<file path="src/rtl/simon_serial_ctrl.sv">
// simon_serial_ctrl: byte-serial key/plaintext loader, round sequencer and ciphertext collector for a bit-serial SIMON 64/128 datapath.
// Defining SIMON_CTRL_ABORT_EN adds an abort input that cancels any operation in progress.
module simon_serial_ctrl #(
    parameter int NUM_ROUNDS  = 44,
    parameter int KEY_BYTES   = 16,
    parameter int BLOCK_BYTES = 8
) (
    input  logic       clk,
    input  logic       reset,
    input  logic       start,
    input  logic [7:0] in_data,
    input  logic       in_valid,
    output logic       in_ready,
    output logic [7:0] out_data,
    output logic       out_valid,
    input  logic       out_ready,
    input  logic       cipher_in,
    output logic       data_in,
    output logic [1:0] data_rdy,
    output logic [5:0] bit_counter,
    output logic       busy,
`ifdef SIMON_CTRL_ABORT_EN
    input  logic       abort,
`endif
    output logic       done
);
    localparam int KEY_BITS = KEY_BYTES * 8;
    localparam int PT_BITS  = BLOCK_BYTES * 8;

    typedef enum logic [2:0] {IDLE, LOAD_KEY, LOAD_PT, RUN, READOUT} state_t;
    state_t state;

    logic [7:0]  buf_q, col, col_shift, col_bytes, out_bytes;
    logic [2:0]  buf_idx, col_idx;
    logic [15:0] load_cnt;
    logic [6:0]  round_cnt;
    logic        buf_full, col_full, clr;
    logic        loading, shifting, last_bit, key_end, pt_end, accept, sampling, out_free, run_end;

`ifdef SIMON_CTRL_ABORT_EN
    assign clr = !reset || (abort && state != IDLE);
`else
    assign clr = !reset;
`endif

    assign loading   = state == LOAD_KEY || state == LOAD_PT;
    assign shifting  = loading && buf_full;
    assign last_bit  = shifting && buf_idx == 3'd7;
    assign key_end   = shifting && state == LOAD_KEY && load_cnt == 16'(KEY_BITS - 1);
    assign pt_end    = shifting && state == LOAD_PT && load_cnt == 16'(PT_BITS - 1);
    // the final plaintext bit cycle must not accept a byte: nothing would consume it
    assign in_ready  = loading && (!buf_full || (last_bit && !pt_end));
    assign accept    = in_valid && in_ready;
    assign sampling  = state == READOUT && !col_full && col_bytes != 8'(BLOCK_BYTES);
    assign col_shift = {cipher_in, col[7:1]};
    assign out_free  = !out_valid || out_ready;
    assign run_end   = state == RUN && round_cnt == 7'(NUM_ROUNDS - 1) && bit_counter == 6'd63;
    assign data_in   = shifting && buf_q[0];
    assign data_rdy  = state == RUN ? 2'd3 :
                       (state == LOAD_KEY && buf_full) ? 2'd2 :
                       (shifting || sampling) ? 2'd1 : 2'd0;

    always_ff @(posedge clk) begin
        if (clr) begin
            state       <= IDLE;
            buf_q       <= '0;
            buf_idx     <= '0;
            buf_full    <= 1'b0;
            load_cnt    <= '0;
            round_cnt   <= '0;
            col         <= '0;
            col_idx     <= '0;
            col_full    <= 1'b0;
            col_bytes   <= '0;
            out_bytes   <= '0;
            bit_counter <= '0;
            out_data    <= '0;
            out_valid   <= 1'b0;
            busy        <= 1'b0;
            done        <= 1'b0;
        end else begin
            done <= 1'b0;
            case (state)
                IDLE: begin
                    if (start) begin
                        state       <= LOAD_KEY;
                        busy        <= 1'b1;
                        bit_counter <= '0;
                        load_cnt    <= '0;
                        buf_full    <= 1'b0;
                    end
                end
                LOAD_KEY, LOAD_PT: begin
                    if (shifting) begin
                        buf_q       <= buf_q >> 1;
                        buf_idx     <= buf_idx + 3'd1;
                        bit_counter <= bit_counter + 6'd1;
                        load_cnt    <= load_cnt + 16'd1;
                    end
                    if (accept) begin
                        buf_q    <= in_data;
                        buf_full <= 1'b1;
                        buf_idx  <= '0;
                    end else if (last_bit) begin
                        buf_full <= 1'b0;
                    end
                    // a byte accepted on the last key bit stays buffered as plaintext
                    if (key_end) begin
                        state       <= LOAD_PT;
                        bit_counter <= '0;
                        load_cnt    <= '0;
                    end
                    if (pt_end) begin
                        state       <= RUN;
                        bit_counter <= '0;
                        round_cnt   <= '0;
                    end
                end
                RUN: begin
                    bit_counter <= bit_counter + 6'd1;
                    if (bit_counter == 6'd63) round_cnt <= round_cnt + 7'd1;
                    if (run_end) begin
                        state       <= READOUT;
                        bit_counter <= '0;
                        col_idx     <= '0;
                        col_full    <= 1'b0;
                        col_bytes   <= '0;
                        out_bytes   <= '0;
                    end
                end
                READOUT: begin
                    if (sampling) begin
                        col         <= col_shift;
                        col_idx     <= col_idx + 3'd1;
                        bit_counter <= bit_counter + 6'd1;
                    end
                    if (out_valid && out_ready) begin
                        out_valid <= 1'b0;
                        out_bytes <= out_bytes + 8'd1;
                    end
                    // a full collector waits in place until the output register frees up
                    if (sampling && col_idx == 3'd7) begin
                        if (out_free) begin
                            out_data  <= col_shift;
                            out_valid <= 1'b1;
                            col_bytes <= col_bytes + 8'd1;
                        end else begin
                            col_full <= 1'b1;
                        end
                    end else if (col_full && out_ready) begin
                        out_data  <= col;
                        out_valid <= 1'b1;
                        col_full  <= 1'b0;
                        col_bytes <= col_bytes + 8'd1;
                    end
                    if (out_valid && out_ready && out_bytes == 8'(BLOCK_BYTES - 1)) begin
                        state <= IDLE;
                        busy  <= 1'b0;
                        done  <= 1'b1;
                    end
                end
                default: state <= IDLE;
            endcase
        end
    end
endmodule

</file>
<file path="config.mk">
export PLATFORM = asap7
export DESIGN_NAME = simon_serial_ctrl
export DESIGN_NICKNAME = d
export VERILOG_FILES = /design/src/rtl/simon_serial_ctrl.sv
export SDC_FILE = /design/constraint.sdc
export NUM_CORES = 1
export LEC_CHECK = 0
export BUFFER_PORTS_ARGS = -buffer_cell BUFx2_ASAP7_75t_R
export CELL_PAD_IN_SITES_DETAIL_PLACEMENT = 1
export CELL_PAD_IN_SITES_GLOBAL_PLACEMENT = 1
export CORE_UTILIZATION = 25
export CORNER = TC
export DETAILED_ROUTE_END_ITERATION = 7
export PLACE_DENSITY = 0.6
export SYNTH_ARGS = -nofsm -noshare
export SYNTH_HDL_FRONTEND = slang
export SYNTH_SLANG_ARGS = --single-unit
export TNS_END_PERCENT = 20
</file>
<file path="constraint.sdc">
# times in ps, capacitances in fF
create_clock -name clk -period 740 [get_ports clk]
set_input_delay 74 -clock clk [delete_from_list [all_inputs] [get_ports clk]]
set_output_delay 74 -clock clk [all_outputs]
set_load 3 [all_outputs]
</file>
==> impl_metrics.env, run 1 <==
export IMPL_cp_slowest_stage_delay_ps=115
export IMPL_pre_cts_ws_ps=281
export IMPL_synth_common_cells="DFFHQNx1 (83), INVx1 (65), OR3x1 (48)"
export IMPL_dp_cells=673
export IMPL_crit_chain="INVx3 > OR4x1 > OR5x1 > AO21x1 > BUFx2"
export IMPL_rsz0062_at_grt="no"
export IMPL_endpoint_kind="output port"
export IMPL_first_global_vias=4690
export IMPL_synth_ff_type="DFFHQNx1"
export IMPL_synth_seq_cells=83
export IMPL_cts_setup_buffers=0
export IMPL_criticalPathCategory="flop to output port"
export IMPL_die_w_um=18.5
export IMPL_post_route_min_period_ps=520
export IMPL_wl_per_cell_um=2.03
export IMPL_grt_pass1_wl_mm=2.25
export IMPL_grt_overflow=0
export IMPL_pin_count=35
export IMPL_async_flop_share_pct=0
export IMPL_power_switching_uw=111
export IMPL_synthCells=550
export IMPL_ant_nets=0
export IMPL_place_congestion=0.529
export IMPL_rows=60
export IMPL_p_comb_share_pct=26.5
export IMPL_cp_data_arrival_time_ps=446
export IMPL_numClockSinks=83
export IMPL_post_cts_resized=0
export IMPL_synth_area_leaders="DFFHQNx1 (35%), OA21x2 (6.9%), OA211x2 (6.5%)"
export IMPL_synth_area_um2=68.4
export IMPL_p_clk_share_pct=28.1
export IMPL_synth_nets=564
export IMPL_clk_latency_ps=67
export IMPL_avgSynthCellArea_um2=0.124
export IMPL_cap_viol_max_count=0
export IMPL_clock_fmax_ghz=1.92
export IMPL_dpl_hpwl_um=997
export IMPL_via_count=4773
export IMPL_clock_path_buffers=2
export IMPL_dr_pass1_iters=3
export IMPL_setup_tns_ps=0
export IMPL_status="finished clean"
export IMPL_cts_tree="built"
export IMPL_worstHoldPathType="primary input to flop"
export IMPL_grt_max_degree=53
export IMPL_worst_path_buf_inv=2
export IMPL_area_growth_pct=7.38
export IMPL_crit_slowest_cell="DFFHQNx1"
export IMPL_final_cells=689
export IMPL_die_area_um2=344
export IMPL_cp_top_family="simple AND/OR/NAND/NOR gates"
export IMPL_cts_buffers_inserted=9
export IMPL_internal_power_uw=236
export IMPL_num_antenna_cells=0
export IMPL_synth_distinct_cells=39
export IMPL_maxSlewHeadroom_pct=40.9
export IMPL_drive_gt1_share_pct=32.9
export IMPL_final_max_slew_violation_count=0
export IMPL_p_sw_share_pct=32.0
export IMPL_setup_violations=0
export IMPL_die_h_um=18.5
export IMPL_ctsHoldBuffers=0
export IMPL_synth_top_area_share_pct=35.4
export IMPL_ys_seq_area_share_pct=35.4
export IMPL_coreArea_um2=267
export IMPL_whs_ps=37.3
export IMPL_synth_most_common_cell="DFFHQNx1"
export IMPL_drtIter0Drc=93
export IMPL_pwr_share_seq_pct=45.4
export IMPL_io_buffers=34
export IMPL_cp_required_ps=666
export IMPL_post_synth_top_area_cell="DFFHQNx1"
export IMPL_drcViolationCount=0
export IMPL_peakVddDrop_uv=1630
export IMPL_fin_crit_sh_pct=70.3
export IMPL_fin_skew_ps=5.74
export IMPL_viasPerCell=6.93
export IMPL_worst_slack_ps=220
export IMPL_critPathLaunchType="flop"
export IMPL_worst_pin_slew_ps=189
export IMPL_p_per_area_nw_per_um2=4740
export IMPL_finalHoldViolCount=0
export IMPL_clk_pin_slew_worst_paths_ps=29
export IMPL_cts_root_buf="BUFx4"
export IMPL_critPathMaxFanout=17
export IMPL_routed_wl_mm=1.40
export IMPL_fin_total_pwr_uw=348
export IMPL_grt_usage_pct=4.96
export IMPL_start_util_pct=25.6
export IMPL_yosys_warnings=1
export IMPL_h_tree_depth=3
export IMPL_p_leak_nw=69.5
export IMPL_layout_nets=578
==> worst reg2reg max path: stages (launching register included) <==
cell and delay, ps:
DFFHQNx1 68, AND4x1 36, AND5x1 110, OA31x2 63, NOR3x1 72, OA211x2 89
OA21x2 26
==> cell usage in the layout (no fill, tap or decap), types with 3 or more instances in the layout <==
cell | netlist | routed
DFFHQNx1 | 83 | 83
INVx1 | 65 | 65
OR3x1 | 48 | 48
OA21x2 | 46 | 46
OA211x2 | 38 | 38
BUFx2 | 18 | 34
AND3x1 | 33 | 33
NOR2x1 | 32 | 32
NAND2x1 | 29 | 29
AND4x1 | 22 | 22
AO21x1 | 20 | 20
AND2x2 | 19 | 19
OR2x2 | 11 | 11
OAI21x1 | 11 | 11
BUFx4 | 1 | 9
AND5x1 | 8 | 8
OR4x1 | 6 | 6
OA31x2 | 6 | 6
AOI21x1 | 6 | 6
XOR2x2 | 5 | 5
NAND3x1 | 5 | 5
NOR3x1 | 4 | 4
AO22x1 | 3 | 3
==> kinds of logic (layout without fill, tap and decap cells) <==
logic type | after synthesis | count (layout) | synth area share, %
simple gates | 224 | 224 | 30.9
xor+xnor | 7 | 7 | 1.64
buf+inv | 98 | 117 | 8.81
flops | 83 | 83 | 35.4
compound gates | 138 | 138 | 23.2
==> stage by stage <==
step / util [%] / cell area (um2)
3_5_place_dp: 26.7 / 71.3
4_1_cts: 27.5 / 73.4
5_1_grt: 27.5 / 73.4
3_3_place_gp: 26.7 / 71.3
6_report: 27.5 / 73.4
2_1_floorplan: - / 68.4
==> flip-flops by register name, summed over array words and instances, names as in the netlist <==
name and cells:
load_cnt 16, out_valid 1, bit_counter 6, buf_full 1, round_cnt 7, col_bytes 8
buf_idx 3, out_data 8, out_bytes 8, state 3, col_full 1, done 1
col 8, buf_q 8, busy 1, col_idx 3
==> power groups by stage <==
| stage | Combinational [mW] | Clock (mW) | Sequential [mW] |
|---|---|---|---|
| after floorplan | 0.0859 | 0 | 0.162 |
| after global placement | 0.0916 | 0 | 0.164 |
| after detailed placement | 0.0922 | 0 | 0.164 |
| after CTS | 0.0926 | 0.0998 | 0.158 |
| after global routing | 0.0970 | 0.104 | 0.159 |
| final | 0.0921 | 0.0977 | 0.158 |
==> worst paths after layout <==
path                              startpoint      endpoint  slack [ps]  cells past startpoint
worst min register to register  out_bytes[2]  out_bytes[2]          52                      1
worst min-delay path              in_data[0]      buf_q[0]          37                      3
worst max register to register  col_bytes[4]   out_data[5]         276                      6
worst max-delay path                state[2]      in_ready         220                      5
==> final cells by class <==
type,count,area (um2)
clock buffers,13,1.79
clock inverters,3,0.292
fillers,1390,193
inverters,66,2.92
multi-input cells,369,38.1
flip-flops and latches,83,24.2
well taps,120,3.50
repair buffers,35,2.57
==> metal layers <==
layer | vias up | global-route usage [%] | wire [um]
M5 | 0 | 1.31 | 36
M7 | - | 0 | 0
M2 | 2659 | 11.3 | 605
M4 | 38 | 1.49 | 53
M1 | 1960 | - | -
M6 | 0 | 0 | 0
M3 | 116 | 10.0 | 701
Note: power is estimated with default switching activity, not from simulation.
==> run 2, diff against run 1 <==
- clock period: 740 -> 490 ps (I/O delays scaled with it)
==> run 2 against run 1 <==
Net effect:
- core utilization is 0.10 points higher
- wire length shrank 1.1%
- via count down 0.23%
- final cell count up 0.58%
- non-clock buffer count is 5 higher
- sequential power increased by 51%
- count of clock-buffer cells in the layout shrank 2
- global-route usage about the same
==> impl_metrics.env, run 2 (same netlist as run 1, synthesis figures left out) <==
export IMPL_place_congestion=0.519
export IMPL_num_antenna_cells=0
export IMPL_finalHoldViolCount=0
export IMPL_clk_pin_slew_worst_paths_ps=29
export IMPL_fillerInstances=1438
export IMPL_peakVddDrop_uv=2010
export IMPL_fin_crit_sh_pct=88.7
export IMPL_clk_latency_ps=67
export IMPL_io_buffers=34
export IMPL_grt_max_degree=48
export IMPL_post_cts_resized=0
export IMPL_clock_fmax_ghz=2.30
export IMPL_numClockSinks=83
export IMPL_setup_tns_ps=0
export IMPL_crit_slowest_cell="OR5x1"
export IMPL_crit_chain="INVx3 > OR4x1 > OR5x1 > AO21x1 > BUFx2"
export IMPL_cts_setup_buffers=0
export IMPL_layout_nets=583
export IMPL_cp_top_family="simple AND/OR/NAND/NOR gates"
export IMPL_wl_m2_um=599
export IMPL_cts_buffers_inserted=9
export IMPL_post_route_min_period_ps=434
export IMPL_final_max_slew_violation_count=0
export IMPL_viasPerCell=6.87
export IMPL_coreArea_um2=267
export IMPL_layout_common_cells="DFFHQNx1 (83), INVx1 (65), OR3x1 (48)"
export IMPL_cap_viol_max_count=0
export IMPL_dp_cells=678
export IMPL_clock_path_buffers=2
export IMPL_wl_per_cell_um=1.99
export IMPL_rsz0062_at_grt="no"
export IMPL_multiInputGateArea_um2=38.1
export IMPL_ctsHoldBuffers=0
export IMPL_routed_wl_mm=1.38
export IMPL_drive_gt1_share_pct=33.3
export IMPL_dr_pass1_iters=4
export IMPL_top_register="load_cnt"
export IMPL_first_global_vias=4794
export IMPL_grt_usage_pct=4.95
export IMPL_rows=60
export IMPL_pin_count=35
export IMPL_r2r_slack_ps=91
export IMPL_p_per_area_nw_per_um2=7040
export IMPL_status="finished clean"
export IMPL_grt_overflow=0
export IMPL_dr_wl_m3_um=693
export IMPL_ant_nets=0
export IMPL_critPathLaunchType="flop"
export IMPL_cts_root_buf="BUFx4"
export IMPL_via_count=4762
export IMPL_h_tree_depth=3
export IMPL_die_w_um=18.5
export IMPL_start_util_pct=25.6
export IMPL_largest_reg_flops=16
export IMPL_worst_pin_slew_ps=140
export IMPL_area_growth_pct=7.78
export IMPL_cts_tree="built"
export IMPL_final_common_cell="DFFHQNx1"
export IMPL_die_h_um=18.5
export IMPL_regArea_um2=24.2
export IMPL_worst_path_buf_inv=2
export IMPL_wl_m4_um=53
export IMPL_cp_required_ps=441
export IMPL_drcViolationCount=0
export IMPL_worstHoldPathType="primary input to flop"
export IMPL_p_leak_nw=70.3
export IMPL_setup_violations=0
export IMPL_drtIter0Drc=116
export IMPL_grt_pass1_wl_mm=2.25
export IMPL_die_area_um2=344
export IMPL_critPathMaxFanout=12
export IMPL_endpoint_kind="output port"
export IMPL_criticalPathCategory="flop to output port"
export IMPL_fin_skew_ps=5.60
export IMPL_cp_slowest_stage_delay_ps=75
export IMPL_maxSlewHeadroom_pct=56.4
export IMPL_final_cells=693
export IMPL_dpl_hpwl_um=985
export IMPL_cp_data_arrival_time_ps=386
run 2: cell count changes in the layout (fill, tap and decap cells not counted), sizes merged:
cell / before / now
BUF: 48 / 51
INV: 69 / 70
run 2: cell type report:
cell class / count / area share (%)
inverters: 66 / 3.96
clock buffers: 11 / 2.12
repair buffers: 40 / 4.08
well taps: 120 / 4.75
flip-flops and latches: 83 / 32.8
multi-input cells: 369 / 51.8
clock inverters: 4 / 0.495
run 2: power by group:
part	internal, mW	switching [mW]	total (mW)
Combinational	0.0602	0.0796	0.140
Clock	0.0663	0.0742	0.141
Sequential	0.224	0.0141	0.238
Total	0.351	0.168	0.519
run 2: final timing paths:
path,startpoint,endpoint,cells past startpoint
setup / recovery,state[2],in_ready,5
hold / removal,in_data[3],buf_q[3],3
setup reg to reg,state[0],out_data[6],7
hold reg to reg,out_bytes[2],out_bytes[2],1
run 2: per-layer routing:
metal / vias up / global-route usage, % / part of all wire [%]
M7: - / 0 / 0
M2: 2648 / 10.9 / 43
M3: 112 / 10.3 / 50
M6: 0 / 0 / 0
M4: 33 / 1.49 / 3.8
M1: 1969 / - / -
M5: 0 / 1.23 / 2.5
run 2: worst register-to-register path, delay by kind of cell, from the launching register on:
kind,cells,stage delay (ps)
AO/OA/AOI/OAI,2,73
buffers and inverters,1,49
flip-flops,1,83
AND/OR/NAND/NOR,4,193
run 2: stage by stage:
stage          power [mW]  hold WS, ps  utilization, %  worst slack [ps]  area (um2)
5_1_grt             0.538         6.55            27.6              39.5        73.7
3_5_place_dp        0.388         52.8            26.9              92.9        71.8
4_1_cts             0.524         10.1            27.6              52.3        73.7
3_3_place_gp        0.386         51.7            26.9               100        71.8
6_report            0.519         12.7            27.6              55.5        73.7
2_1_floorplan       0.374         50.3               -               167        68.4
